===== config.mk =====
export PLATFORM = asap7
export DESIGN_NAME = ac97_csr_responder_flat
export DESIGN_NICKNAME = d
export VERILOG_FILES = /design/src/rtl/ac97_csr_responder_pkg.sv /design/src/rtl/ac97_csr_responder_if.sv /design/src/rtl/ac97_csr_responder_dma_channel.sv /design/src/rtl/ac97_csr_responder.sv /design/src/flat_wrapper.sv
export SDC_FILE = /design/constraint.sdc
export NUM_CORES = 1
export LEC_CHECK = 0
export ABC_AREA = 1
export BUFFER_PORTS_ARGS = -buffer_cell BUFx2_ASAP7_75t_R
export CAP_MARGIN = 10
export CORE_ASPECT_RATIO = 0.5
export CORE_MARGIN = 1
export CORE_UTILIZATION = 45
export CORNER = TC
export DETAILED_ROUTE_END_ITERATION = 6
export PLACE_DENSITY = 0.72
export REMOVE_ABC_BUFFERS = 1
export SYNTH_ARGS = -nofsm -noshare
export SYNTH_HDL_FRONTEND = slang
export SYNTH_SLANG_ARGS = --single-unit

===== constraint.sdc =====
# times in ps, capacitances in fF
create_clock -name clk -period 330 [get_ports clk]
set_clock_uncertainty 20 [all_clocks]
set_input_delay 66 -clock clk [delete_from_list [all_inputs] [get_ports clk]]
set_output_delay 66 -clock clk [all_outputs]
set_load 1 [all_outputs]

===== src/rtl/ac97_csr_responder_pkg.sv =====
// Shared definitions for the AC97 CSR responder: register offsets,
// CTRL bit positions and the DMA channel state type.
package ac97_pkg;

    // Register byte offsets on the CSR bus
    localparam logic [13:0] AC97_CTRL = 14'h00;
    localparam logic [13:0] DMAW_CTRL = 14'h10;
    localparam logic [13:0] DMAW_ADDR = 14'h14;
    localparam logic [13:0] DMAW_CNT  = 14'h18;
    localparam logic [13:0] DMAR_CTRL = 14'h20;
    localparam logic [13:0] DMAR_ADDR = 14'h24;
    localparam logic [13:0] DMAR_CNT  = 14'h28;

    // Global CTRL bits
    localparam int CTRL_ENABLE_BIT = 0;
    localparam int CTRL_IRQ_EN_BIT = 1;

    // Channel CTRL bits
    localparam int CH_START_BIT = 0;

    typedef enum logic [1:0] {
        IDLE = 2'd0,
        XFER = 2'd1,
        DONE = 2'd2
    } ch_state_t;

endpackage


===== src/rtl/ac97_csr_responder_if.sv =====
// CSR write bus plus the two DMA request/ack channels of the AC97 responder.
// master: controller / memory side, slave: the responder.
interface ac97_csr_responder_if #(
    parameter int DMA_AW = 32
);
    logic [13:0]       csr_addr;
    logic              csr_we;
    logic [31:0]       csr_di;
    logic [31:0]       csr_do;
    logic              dmar_req;
    logic              dmaw_req;
    logic [DMA_AW-1:0] dmar_addr;
    logic [DMA_AW-1:0] dmaw_addr;
    logic              dmar_ack;
    logic              dmaw_ack;
    logic              dmar_irq;
    logic              dmaw_irq;

    modport master (
        output csr_addr, csr_we, csr_di, dmar_ack, dmaw_ack,
        input  csr_do, dmar_req, dmaw_req, dmar_addr, dmaw_addr, dmar_irq, dmaw_irq
    );

    modport slave (
        input  csr_addr, csr_we, csr_di, dmar_ack, dmaw_ack,
        output csr_do, dmar_req, dmaw_req, dmar_addr, dmaw_addr, dmar_irq, dmaw_irq
    );
endinterface


===== src/rtl/ac97_csr_responder_dma_channel.sv =====
// One DMA channel: ADDR/CNT registers, IDLE/XFER/DONE sequencer,
// completion-pending flag and the word req/ack handshake.
module ac97_dma_channel
    import ac97_pkg::*;
#(
    parameter int DMA_AW = 32,
    parameter int CNT_W  = 16
) (
    input  logic              clk,
    input  logic              rst,
    input  logic              enable,    // global enable including a same-cycle CTRL write
    input  logic              ctrl_we,
    input  logic              start,
    input  logic              addr_we,
    input  logic              cnt_we,
    input  logic [31:0]       wdata,
    input  logic              ack,
    output logic              req,
    output logic [DMA_AW-1:0] addr,
    output logic [CNT_W-1:0]  cnt,
    output logic              busy,
    output logic              pending
);

    ch_state_t         state_reg;
    logic              req_reg;
    logic              pending_reg;
    logic [DMA_AW-1:0] addr_reg;
    logic [CNT_W-1:0]  cnt_reg;

    // Channel sequencer; ADDR/CNT are only writable while the channel is idle
    always_ff @(posedge clk or negedge rst) begin
        if (!rst) begin
            state_reg   <= IDLE;
            req_reg     <= 1'b0;
            pending_reg <= 1'b0;
            addr_reg    <= '0;
            cnt_reg     <= '0;
        end else begin
            case (state_reg)
                IDLE: begin
                    if (addr_we)
                        addr_reg <= DMA_AW'(wdata) & ~DMA_AW'(32'd3);
                    if (cnt_we)
                        cnt_reg <= CNT_W'(wdata);
                    if (ctrl_we) begin
                        pending_reg <= 1'b0;
                        if (start && enable) begin
                            if (cnt_reg != '0) begin
                                state_reg <= XFER;
                                req_reg   <= 1'b1;
                            end else begin
                                // empty transfer completes without a request
                                state_reg <= DONE;
                            end
                        end
                    end
                end
                XFER: begin
                    // an accepted word is always counted, even when aborted this cycle
                    if (ack) begin
                        addr_reg <= addr_reg + DMA_AW'(32'd4);
                        cnt_reg  <= cnt_reg - CNT_W'(1);
                    end
                    if (ctrl_we)
                        pending_reg <= 1'b0;
                    if ((ctrl_we && !start) || !enable) begin
                        state_reg <= IDLE;
                        req_reg   <= 1'b0;
                    end else if (ack && cnt_reg == CNT_W'(1)) begin
                        state_reg <= DONE;
                        req_reg   <= 1'b0;
                    end
                end
                DONE: begin
                    // completion beats any CTRL write landing in this cycle
                    state_reg   <= IDLE;
                    pending_reg <= 1'b1;
                end
                default: begin
                    state_reg <= IDLE;
                    req_reg   <= 1'b0;
                end
            endcase
        end
    end

    assign req     = req_reg;
    assign addr    = addr_reg;
    assign cnt     = cnt_reg;
    assign pending = pending_reg;
    assign busy    = (state_reg != IDLE);

endmodule


===== src/rtl/ac97_csr_responder.sv =====
// AC97 CSR responder top: global CTRL register, CSR address decode,
// two DMA channels (index 0 = record/dmaw, 1 = playback/dmar), irq
// registers and the optional read mux.
// Optional feature macro: AC97_CSR_READBACK_EN (registered csr_do readback;
// when undefined csr_do is tied to 0).
module ac97_csr_responder
    import ac97_pkg::*;
#(
    parameter int DMA_AW = 32,
    parameter int CNT_W  = 16
) (
    input  logic                 clk,
    input  logic                 rst,
    ac97_csr_responder_if.slave  bus
);

    logic [1:0]        ctrl_reg;
    logic [1:0]        ctrl_next;
    logic              ctrl_we;
    logic [1:0]        irq_reg;

    logic              ch_req     [2];
    logic [DMA_AW-1:0] ch_addr    [2];
    logic [CNT_W-1:0]  ch_cnt     [2];
    logic              ch_busy    [2];
    logic              ch_pending [2];
    logic              ch_ack     [2];

    assign ctrl_we   = bus.csr_we && (bus.csr_addr == AC97_CTRL);
    // channels see the enable value taking effect at this edge so that
    // clearing it aborts a transfer on the same edge
    assign ctrl_next = ctrl_we ? bus.csr_di[1:0] : ctrl_reg;

    // Global CTRL register
    always_ff @(posedge clk or negedge rst) begin
        if (!rst)
            ctrl_reg <= 2'b00;
        else
            ctrl_reg <= ctrl_next;
    end

    assign ch_ack[0] = bus.dmaw_ack;
    assign ch_ack[1] = bus.dmar_ack;

    genvar gi;
    generate
        for (gi = 0; gi < 2; gi++) begin : g_ch
            localparam logic [13:0] CTRL_OFS = (gi == 0) ? DMAW_CTRL : DMAR_CTRL;
            localparam logic [13:0] ADDR_OFS = (gi == 0) ? DMAW_ADDR : DMAR_ADDR;
            localparam logic [13:0] CNT_OFS  = (gi == 0) ? DMAW_CNT  : DMAR_CNT;

            ac97_dma_channel #(
                .DMA_AW (DMA_AW),
                .CNT_W  (CNT_W)
            ) u_ch (
                .clk     (clk),
                .rst     (rst),
                .enable  (ctrl_next[CTRL_ENABLE_BIT]),
                .ctrl_we (bus.csr_we && (bus.csr_addr == CTRL_OFS)),
                .start   (bus.csr_di[CH_START_BIT]),
                .addr_we (bus.csr_we && (bus.csr_addr == ADDR_OFS)),
                .cnt_we  (bus.csr_we && (bus.csr_addr == CNT_OFS)),
                .wdata   (bus.csr_di),
                .ack     (ch_ack[gi]),
                .req     (ch_req[gi]),
                .addr    (ch_addr[gi]),
                .cnt     (ch_cnt[gi]),
                .busy    (ch_busy[gi]),
                .pending (ch_pending[gi])
            );
        end
    endgenerate

    // Registered interrupt lines: pending gated by the global irq enable
    always_ff @(posedge clk or negedge rst) begin
        if (!rst)
            irq_reg <= 2'b00;
        else
            irq_reg <= {ch_pending[1], ch_pending[0]} & {2{ctrl_reg[CTRL_IRQ_EN_BIT]}};
    end

    assign bus.dmaw_req  = ch_req[0];
    assign bus.dmar_req  = ch_req[1];
    assign bus.dmaw_addr = ch_addr[0];
    assign bus.dmar_addr = ch_addr[1];
    assign bus.dmaw_irq  = irq_reg[0];
    assign bus.dmar_irq  = irq_reg[1];

`ifdef AC97_CSR_READBACK_EN
    logic [31:0] rd_data;
    logic [31:0] csr_do_reg;

    // Read mux; channel CTRL reads return {pending, busy}
    always_comb begin
        rd_data = '0;
        case (bus.csr_addr)
            AC97_CTRL: rd_data = {30'b0, ctrl_reg};
            DMAW_CTRL: rd_data = {30'b0, ch_pending[0], ch_busy[0]};
            DMAW_ADDR: rd_data = 32'(ch_addr[0]);
            DMAW_CNT:  rd_data = 32'(ch_cnt[0]);
            DMAR_CTRL: rd_data = {30'b0, ch_pending[1], ch_busy[1]};
            DMAR_ADDR: rd_data = 32'(ch_addr[1]);
            DMAR_CNT:  rd_data = 32'(ch_cnt[1]);
            default:   rd_data = '0;
        endcase
    end

    // One-cycle read pipeline register
    always_ff @(posedge clk or negedge rst) begin
        if (!rst)
            csr_do_reg <= '0;
        else
            csr_do_reg <= rd_data;
    end

    assign bus.csr_do = csr_do_reg;
`else
    assign bus.csr_do = '0;

    // counters and busy flags only feed the read mux
    logic unused_readback;
    assign unused_readback = ^{ch_cnt[0], ch_cnt[1], ch_busy[0], ch_busy[1]};
`endif

endmodule


===== src/flat_wrapper.sv =====
// flat-port wrapper written by rule: the top's interface ports become plain ports
module ac97_csr_responder_flat import ac97_pkg::*;
#(
    parameter int DMA_AW = 32,
    parameter int CNT_W  = 16
)
  (clk, rst, bus_csr_addr, bus_csr_we, bus_csr_di, bus_dmar_ack, bus_dmaw_ack, bus_csr_do, bus_dmar_req, bus_dmaw_req, bus_dmar_addr, bus_dmaw_addr, bus_dmar_irq, bus_dmaw_irq);
  ac97_csr_responder_if #(.DMA_AW(DMA_AW)) bus_i ();
  input  logic clk;
  input  logic rst;
  input wire logic [$bits(bus_i.csr_addr)-1:0] bus_csr_addr;
  input wire logic [$bits(bus_i.csr_we)-1:0] bus_csr_we;
  input wire logic [$bits(bus_i.csr_di)-1:0] bus_csr_di;
  input wire logic [$bits(bus_i.dmar_ack)-1:0] bus_dmar_ack;
  input wire logic [$bits(bus_i.dmaw_ack)-1:0] bus_dmaw_ack;
  output wire logic [$bits(bus_i.csr_do)-1:0] bus_csr_do;
  output wire logic [$bits(bus_i.dmar_req)-1:0] bus_dmar_req;
  output wire logic [$bits(bus_i.dmaw_req)-1:0] bus_dmaw_req;
  output wire logic [$bits(bus_i.dmar_addr)-1:0] bus_dmar_addr;
  output wire logic [$bits(bus_i.dmaw_addr)-1:0] bus_dmaw_addr;
  output wire logic [$bits(bus_i.dmar_irq)-1:0] bus_dmar_irq;
  output wire logic [$bits(bus_i.dmaw_irq)-1:0] bus_dmaw_irq;
  assign bus_i.csr_addr = bus_csr_addr;
  assign bus_i.csr_we = bus_csr_we;
  assign bus_i.csr_di = bus_csr_di;
  assign bus_i.dmar_ack = bus_dmar_ack;
  assign bus_i.dmaw_ack = bus_dmaw_ack;
  assign bus_csr_do = bus_i.csr_do;
  assign bus_dmar_req = bus_i.dmar_req;
  assign bus_dmaw_req = bus_i.dmaw_req;
  assign bus_dmar_addr = bus_i.dmar_addr;
  assign bus_dmaw_addr = bus_i.dmaw_addr;
  assign bus_dmar_irq = bus_i.dmar_irq;
  assign bus_dmaw_irq = bus_i.dmaw_irq;
  ac97_csr_responder #(.DMA_AW(DMA_AW), .CNT_W(CNT_W)) u_core (.clk(clk), .rst(rst), .bus(bus_i));
endmodule

==> impl_metrics.yaml, run 1 <==
synthesis:
  synth_area_per_cell_um2: 0.1222
  seq_area_frac_synth_pct: 34.39
  netlist_area_um2: 114.6
  ys_ff_latch: 104
  ys_types: 43
  syn_inst: 938
  yosysWarnings: 1
critical_path:
  worstPathArrival_ps: 344
  start_kind: "flip-flop"
  r2r_end: "u_core.g_ch[0].u_ch.addr[24]"
  critical_path_class: "flip-flop to flip-flop"
  critPathRequiredTime_ps: 350
  r2r_start: "u_core.g_ch[0].u_ch.state_reg[1]"
  reg2reg_slack_ps: 5
  startpoint: "u_core.g_ch[0].u_ch.state_reg[1]"
  cp_max_fo: 36
  r2r.worst_path.cells: 9
  cp-end-kind: "flip-flop"
placement:
  place_inst: 1266
  finalWeightedCongestion: 0.6022
  pre_cts_slack_ps: -4.954
  port_buffers: 114
  dp_hpwl_mm: 2.131
routing:
  post_drt_via_cell_ratio: 7.032
  drt_pass1_iterations: 4
  wire_per_inst_um: 2.068
  drt_iter0_markers: 191
  antenna_left: 0
  vias: 9156
  post-route-drc-count: 0
  drt_wl_total_mm: 2.692
sta:
  maxSlewHeadroom_pct: 66.22
  hold_ws_ps: 10.22
  worst_pin_slew_ps: 108.1
  maxSlewViolCount: 0
  fmax_mhz: 3081
  finalSetupViolCount: 0
  min_period_ps: 324.5
  grt_setup_unrepaired: "true"
  finalCritPeriodShare_pct: 98.35
  hold_viol_final: 0
  layout_setup_ws_ps: 5.461
grt:
  globalRouteTotalUtil_pct: 10.07
  grt_pass1_vias: 8474
  grt_pass1_wl_mm: 4.249
  overflow: 0
  grt_max_degree: 51
clocking:
  numClockSinks: 104
  cts-htree-levels: 3
  clkLatencyLatePin_ps: 58
  max-clock-path-buffers: 2
  clk_pin_slew_ps: 19
  cts_buffers: 9
  cts_root_buf: "BUFx8"
  cts_tree: "built"
die:
  initial_utilization_pct: 45.99
  rows: 41
  ioPinCount: 151
  die_x_um: 24.57
  core_um2: 249.3
  dieArea_um2: 326.5
  die_y_um: 13.29
finish:
  area_growth_pct: 19.39
  antenna_cells: 0
  drive_above_1_share_pct: 28.69
  fillers: 1359
  largest_reg_flops: 60
  utilization_pct: 54.91
  fin_nets: 1266
  instances_no_fill: 1302
  seqCellArea_um2: 39.42
  multiInputGateArea_um2: 63.09
min_path:
  worstHoldEndpoint: "u_core.g_ch[0].u_ch.cnt[5]"
  hold-path-cell-count: 3
  hold_class: "input port to flip-flop"
  min_from: "bus_csr_di[5]"
job:
  maxCapViolCount: 0
power:
  powerDensity_nw_per_um2: 20700
  peakVddDrop_mv: 5.525
  leakage_uw: 0.09806
  finalPower_uw: 2833
outcome:
  status: "complete, no violations"
## critical path, cell delays in order (launching register included)
cell,delay (ps)
DFFASRHQNx1,76
INVx2,23
NOR2x2,21
INVx1,18
BUFx10,28
NOR2x1,20
AO21x1,31
NOR2x1,15
NAND2x1,11
NAND2x1,14
## routing by layer
metal  vias to the layer above  global-route usage, %  routed length (um)
M1                        3450                      -                   -
M2                        5039                  23.14                1005
M3                         574                  20.82                1348
M4                          93                  3.000                 268
M5                           0                  2.147                  70
M6                           0                      0                   0
M7                           -                      0                   0
## timing repair
| item | in CTS | in global routing |
|---|---|---|
| gates resized for setup | 0 | 2 |
| setup buffers | 3 | 16 |
| hold buffers | 1 | 0 |
| gates cloned | 0 | 0 |
| pin swaps | 1 | 11 |
| endpoints found under the setup margin | 2 | 18 |
| endpoints found under the hold margin | 16 | 0 |
## synth_stat cells, drive strengths merged
master	n	area [um^2]
OA21	41	4.184
OA22	6	0.8748
BUF	69	5.395
NOR2	102	9.448
NAND2	87	8.136
AND2	41	3.762
TIEHI	1	0.04374
OAI21	65	7.582
NOR3	2	0.3208
AOI21	37	4.316
OR3	12	1.050
AO22	6	0.7873
OR5	2	0.2333
AOI211	3	0.5249
NAND3	13	2.347
AO21	122	10.69
INV	145	6.663
OR4	3	0.3062
AOI22	13	1.895
OR2	5	0.4374
AO32	1	0.1166
AND5	2	0.2333
XOR2	6	0.9623
DFFASRHQN	104	39.42
AND4	12	1.254
OAI22	6	0.8748
AND3	30	2.624
OA211	1	0.1166
TIELO	1	0.04374
## cell type report
| cell class | instances | share of cell area, % |
|---|---|---|
| inverter | 145 | 4.889 |
| multi-input combinational | 618 | 46.09 |
| tie | 140 | 4.474 |
| clock buffer | 12 | 1.534 |
| sequential | 104 | 28.80 |
| timing repair buffer | 197 | 12.23 |
| clock inverter | 4 | 0.2343 |
| tap | 82 | 1.747 |
## per-stage QoR
step           cell area [um^2]  setup TNS, ps
6_report                  136.9              0
3_3_place_gp              132.6         -3.228
3_5_place_dp              132.6         -26.07
5_1_grt                   136.9         -3.361
2_1_floorplan             115.3         -18049
4_1_cts                   135.4              0
## worst max path at each step
stage	endpoint	cells after the start
CTS	u_core.g_ch[1].u_ch.addr[21]	11
floorplan	u_core.g_ch[1].u_ch.req	7
finish	u_core.g_ch[0].u_ch.addr[24]	9
global placement	u_core.g_ch[0].u_ch.addr[19]	13
detailed placement	u_core.g_ch[0].u_ch.addr[19]	13
global route	u_core.g_ch[0].u_ch.addr[30]	8
## cell families (layout without fill, tap and decap cells)
| kind of cell | Yosys count | count (layout) | share of synthesized area [%] |
|---|---|---|---|
| AND/OR/NAND/NOR | 311 | 311 | 26.30 |
| flip-flops | 104 | 104 | 34.39 |
| buffers and inverters | 214 | 358 | 10.52 |
| AO/OA/AOI/OAI | 301 | 301 | 27.88 |
| other | 2 | 140 | 0.07631 |
| XOR/XNOR | 6 | 6 | 0.8394 |
## power breakdown
part           internal [uW]  switching, uW
Sequential               633            185
Clock                    129            134
Combinational            800            952
## cell usage in the layout (no fill, tap or decap), types with 5 or more instances in the layout
cell type / n
OAI21x1: 65
BUFx3: 66
XOR2x2: 6
TIEHIx1: 104
NAND2x2: 9
OAI22x1: 6
NAND3x1: 11
AND2x2: 38
DFFASRHQNx1: 104
BUFx8: 12
TIELOx1: 36
BUFx6f: 14
NAND2x1: 78
AND4x1: 10
AO22x1: 6
OA21x2: 41
INVx1: 132
AOI22x1: 13
AO21x1: 121
OR2x2: 5
AOI21x1: 37
OR3x1: 12
OA22x2: 6
NOR2x2: 9
AND3x1: 29
INVx2: 9
NOR2x1: 93
BUFx2: 114
No activity file was read; power rests on OpenSTA's default activity.
==> run 2, diff against run 1 <==
- BUFFER_PORTS_ARGS: -buffer_cell BUFx2_ASAP7_75t_R -> -buffer_cell BUFx4_ASAP7_75t_R
- PLACE_DENSITY: 0.72 -> 0.7
- clock period: 330 -> 410 ps (I/O delays scaled with it)
==> run 2 against run 1 <==
  * Critical path depth rose by 1
  * Combinational power fell by 24%
  * Total power fell by 21%
  * Global-route usage rose by 0.052 points
  * Via count fell by 2.9%
  * Sequential share of layout area rose by 0.74 points
  * Register-to-register slack improved by 28 ps
  * First-iteration DRC count fell by 8.9%
  * Final cell count fell by 5.4%
  * Fmax fell by 14%
  * Die area did not move
  * Critical path type unchanged
==> impl_metrics.yaml, run 2 (same netlist as run 1, synthesis figures left out) <==
sta:
  layout_setup_ws_ps: 33.48
  hold_viol_final: 0
  fmax_mhz: 2656
  finalCritPeriodShare_pct: 91.83
  grt_setup_unrepaired: "false"
  finalSetupViolCount: 0
  min_period_ps: 376.5
  fin_setup_tns_ps: 0
  worst_pin_slew_ps: 141.4
  maxSlewViolCount: 0
  maxSlewHeadroom_pct: 55.81
critical_path:
  critical_path_class: "flip-flop to flip-flop"
  reg2reg_slack_ps: 33
  r2r.worst_path.cells: 10
  critPathRequiredTime_ps: 430
  worstPathArrival_ps: 396
  r2r_end: "u_core.g_ch[0].u_ch.addr[19]"
  critPathSlowestCell: "DFFASRHQNx1"
  r2r_start: "u_core.g_ch[0].u_ch.state_reg[1]"
  worstPathCellList: "AND2x4 -> INVx2 -> NOR2x1 -> INVx1 -> OR2x2 -> NAND2x2 -> BUFx3 -> AND2x2 -> NOR2x1 -> AOI21x1"
  path_common_cell: "NOR2x1"
  start_kind: "flip-flop"
  cp-end-kind: "flip-flop"
  cp_slowest_stage_delay_ps: 93
  crit_family: "simple AND/OR/NAND/NOR gates"
  cp_max_fo: 30
  critPathBufInv: 3
finish:
  fin_nets: 1196
  final_common_cell: "INVx1"
  largest_reg_flops: 60
  utilization_pct: 53.54
  layout_common_cells: "INVx1 (133), AO21x1 (121), BUFx4 (114)"
  drive_above_1_share_pct: 24.17
  area_growth_pct: 16.42
  antenna_cells: 0
clocking:
  max-clock-path-buffers: 2
  postCtsSetupBuffers: 0
  cts_tree: "built"
  ctsResizeCount: 0
  cts-htree-levels: 3
  cts_buffers: 9
  clk_pin_slew_ps: 20
  cts_hold_buf: 0
  numClockSinks: 104
  cts_root_buf: "BUFx8"
  clkLatencyLatePin_ps: 59
routing:
  wl_m3_mm: 1.344
  post_drt_via_cell_ratio: 7.214
  post-route-drc-count: 0
  vias: 8888
  drt_iter0_markers: 174
  drt_wl_total_mm: 2.675
  route.m4.wl_um: 251
  antenna_left: 0
  top_layer: "M5"
  wire_per_inst_um: 2.171
  drt-m2-wl_um: 993
  drt_pass1_iterations: 4
min_path:
  hold_class: "input port to asynchronous set/reset pin"
placement:
  port_buffers: 114
  finalWeightedCongestion: 0.5501
  dp_hpwl_mm: 2.044
  pre_cts_slack_ps: 14.31
grt:
  grt_max_degree: 54
  globalRouteTotalUtil_pct: 10.12
  grt_pass1_vias: 8413
  grt_pass1_wl_mm: 4.263
  overflow: 0
die:
  dieArea_um2: 326.5
  ioPinCount: 151
  initial_utilization_pct: 45.99
  core_um2: 249.3
  rows: 41
  die_x_um: 24.57
  die_y_um: 13.29
power:
  powerDensity_nw_per_um2: 16720
  leakage_uw: 0.09290
  peakVddDrop_mv: 6.337
outcome:
  status: "complete, no violations"
job:
  maxCapViolCount: 0
run 2: cell count changes in the layout (fill, tap and decap cells not counted), moves of 2 or more:
cell    change
BUFx2     -114
BUFx4     +114
BUFx3      -59
BUFx8       -2
BUFx6f      -9
run 2: layout make-up:
type                            count  area (um^2)
Fill cell                        1340        115.8
Multi-Input combinational cell    618        63.07
Sequential cell                   104        39.42
Timing Repair Buffer              127        13.18
Inverter                          145        6.678
Tie cell                          140        6.124
Tap cell                           82        2.391
Clock buffer                       13        2.362
Clock inverter                      3       0.2333
run 2: routing by layer:
layer,global-route usage (%),vias up
M7,0,-
M6,0,0
M5,2.715,0
M4,2.965,102
M3,20.86,556
M2,22.88,4920
M1,-,3310
run 2: worst max-delay path by stage:
| stage | startpoint | end | slack [ps] | cells past startpoint |
|---|---|---|---|---|
| final | u_core.g_ch[0].u_ch.state_reg[1] | u_core.g_ch[0].u_ch.addr[19] | 33 | 10 |
| after global routing | u_core.g_ch[0].u_ch.state_reg[1] | u_core.g_ch[0].u_ch.addr[19] | 25 | 10 |
| after CTS | u_core.g_ch[0].u_ch.state_reg[1] | u_core.g_ch[0].u_ch.addr[19] | 39 | 10 |
| after detailed placement | bus_csr_addr[5] | u_core.g_ch[0].u_ch.addr[19] | 14 | 13 |
| after global placement | bus_csr_addr[5] | u_core.g_ch[0].u_ch.addr[19] | 18 | 13 |
| after floorplan | u_core.g_ch[1].u_ch.state_reg[1] | u_core.g_ch[1].u_ch.req | -255 | 7 |
run 2: through the flow:
stage,power (uW),instances,hold WS (ps),cell area (um^2)
3_3_place_gp,1993,1216,36.57,130.9
5_1_grt,2325,1232,12.13,133.5
2_1_floorplan,1690,1007,33.94,115.3
4_1_cts,2234,1232,13.50,133.5
3_5_place_dp,2010,1216,36.68,130.9
6_report,2232,1232,13.50,133.5
run 2: report_power, final:
group | internal, uW | switching [uW]
registers | 510 | 167
clock network | 117 | 110
logic | 604 | 724
==> run 3, diff against run 2 <==
- CORE_MARGIN: 1 -> not set
- PLACE_DENSITY: 0.7 -> 0.72
- clock period: 410 -> 322 ps (I/O delays scaled with it)
==> run 3 against run 2 <==
  * Critical endpoint is now u_core.g_ch[1].u_ch.addr[21]
  * First-iteration DRC count rose by 1.1%
  * Register-to-register slack worse by 24 ps
  * Fmax is 20% higher
  * Critical path depth increased by 1
==> impl_metrics.yaml, run 3 (same netlist as run 1, synthesis figures left out) <==
die:
  die_x_um: 24.57
  dieArea_um2: 326.5
  ioPinCount: 151
  rows: 41
  initial_utilization_pct: 45.99
  core_um2: 249.3
  die_y_um: 13.29
finish:
  antenna_cells: 0
  fin_nets: 1278
  largest_reg_flops: 60
  final_common_cell: "INVx1"
  layout_common_cells: "INVx1 (133), AO21x1 (121), BUFx4 (114)"
  area_growth_pct: 23.53
  drive_above_1_share_pct: 29.22
  instances_no_fill: 1314
  utilization_pct: 56.81
grt:
  grt_max_degree: 43
  grt_pass1_vias: 8626
  overflow: 0
  globalRouteTotalUtil_pct: 10.23
  grt_pass1_wl_mm: 4.304
clocking:
  cts_root_buf: "BUFx8"
  clk_pin_slew_ps: 21
  clkLatencyLatePin_ps: 59
  cts_tree: "built"
  cts_buffers: 9
  max-clock-path-buffers: 2
  cts-htree-levels: 3
  numClockSinks: 104
sta:
  finalCritPeriodShare_pct: 97.19
  maxSlewHeadroom_pct: 70.95
  worst_pin_slew_ps: 92.95
  finalSetupViolCount: 0
  maxSlewViolCount: 0
  hold_viol_final: 0
  min_period_ps: 313.0
  hold_ws_ps: 11.71
  fmax_mhz: 3195
power:
  peakVddDrop_mv: 6.016
  finalPower_uw: 3010
  powerDensity_nw_per_um2: 21260
  leakage_uw: 0.1061
routing:
  drt_wl_total_mm: 2.705
  post_drt_via_cell_ratio: 6.944
  drt_iter0_markers: 176
  route.m4.wl_um: 282
  drt-m2-wl_mm: 1.001
  wl_m3_mm: 1.352
  drt_pass1_iterations: 3
  wire_per_inst_um: 2.059
  antenna_left: 0
  vias: 9125
  post-route-drc-count: 0
critical_path:
  r2r_end: "u_core.g_ch[1].u_ch.addr[21]"
  critPathSlowestCell: "DFFASRHQNx1"
  path_common_cell: "NOR2x2"
  r2r.worst_path.cells: 11
  critPathRequiredTime_ps: 343
  cp_max_fo: 5
  cp-end-kind: "flip-flop"
  critical_path_class: "flip-flop to flip-flop"
  cp_slowest_stage_delay_ps: 70
  r2r_start: "u_core.g_ch[1].u_ch.addr[2]"
  reg2reg_slack_ps: 9
  worstPathCellList: "NOR2x2 -> NAND2x2 -> NOR2x2 -> INVx4 -> NOR2x2 -> NAND2x2 -> NOR2x2 -> NAND2x2 -> AO21x2 -> AOI21x1 -> NOR2x2"
  start_kind: "flip-flop"
  worstPathArrival_ps: 334
job:
  maxCapViolCount: 0
placement:
  finalWeightedCongestion: 0.5945
  dp_hpwl_mm: 2.146
  place_inst: 1289
  port_buffers: 114
min_path:
  hold-path-cell-count: 3
  worstHoldEndpoint: "u_core.g_ch[0].u_ch.cnt[5]"
  min_from: "bus_csr_di[5]"
  hold_class: "input port to flip-flop"
outcome:
  status: "complete, no violations"
run 3: cell count changes in the layout (fill, tap and decap cells not counted), sizes merged:
cell | previous run | this run
INV | 148 | 150
BUF | 140 | 219
CKINVDC | 0 | 1
run 3: per-stage QoR:
step	setup WS [ps]	instance area, um^2	TNS, ps
floorplan	-342.7	115.3	-18833
global placement	-12.51	138.1	-246.8
detailed placement	-15.33	138.1	-342.2
CTS	3.440	140.9	0
global route	-0.09143	141.6	-0.09143
finish	9.049	141.6	0
run 3: power breakdown:
| part | internal, uW | switching [uW] |
|---|---|---|
| sequential | 648 | 183 |
| clock | 120 | 152 |
| combinational | 917 | 989 |
| total | 1690 | 1320 |
run 3: what timing repair did:
| action | CTS | global route |
|---|---|---|
| hold endpoints to repair | 10 | 0 |
| hold buffers | 1 | 0 |
| gates resized for setup | 0 | 1 |
| setup buffers | 1 | 7 |
| setup endpoints to repair | 2 | 15 |
| pin swaps | 1 | 8 |
run 3: layer usage:
| metal | GRT usage [%] | up-vias | share of wire [%] |
|---|---|---|---|
| M1 | - | 3474 | - |
| M2 | 23.50 | 4996 | 37 |
| M3 | 21.36 | 558 | 50 |
| M4 | 2.695 | 97 | 10 |
| M5 | 2.311 | 0 | 2.5 |
| M6 | 0 | 0 | 0 |
| M7 | 0 | - | 0 |
run 3: how the worst max path moves through the flow:
stage | from | endpoint | cells past startpoint
after CTS | u_core.g_ch[1].u_ch.addr[2] | u_core.g_ch[1].u_ch.addr[30] | 12
final | u_core.g_ch[1].u_ch.addr[2] | u_core.g_ch[1].u_ch.addr[21] | 11
after detailed placement | bus_csr_addr[0] | u_core.g_ch[1].u_ch.req | 11
after global placement | bus_csr_addr[5] | u_core.g_ch[0].u_ch.addr[19] | 13
after floorplan | u_core.g_ch[1].u_ch.state_reg[1] | u_core.g_ch[1].u_ch.req | 7
after global routing | u_core.g_ch[1].u_ch.addr[2] | u_core.g_ch[1].u_ch.addr[21] | 11
run 3: worst max-delay path, delay by kind of cell, from the launching register on:
kind            cells  cell delay [ps]
flops               1               70
compound gates      2               41
simple gates        8              147
buf+inv             1               14
run 3: area by class of cell:
| type | count | area [um^2] |
|---|---|---|
| Multi-Input combinational cell | 618 | 63.07 |
| Timing Repair Buffer | 209 | 21.33 |
| Fill cell | 1339 | 107.7 |
| Tie cell | 140 | 6.124 |
| Tap cell | 82 | 2.391 |
| Sequential cell | 104 | 39.42 |
| Clock inverter | 6 | 0.8165 |
| Inverter | 145 | 6.678 |
| Clock buffer | 10 | 1.779 |
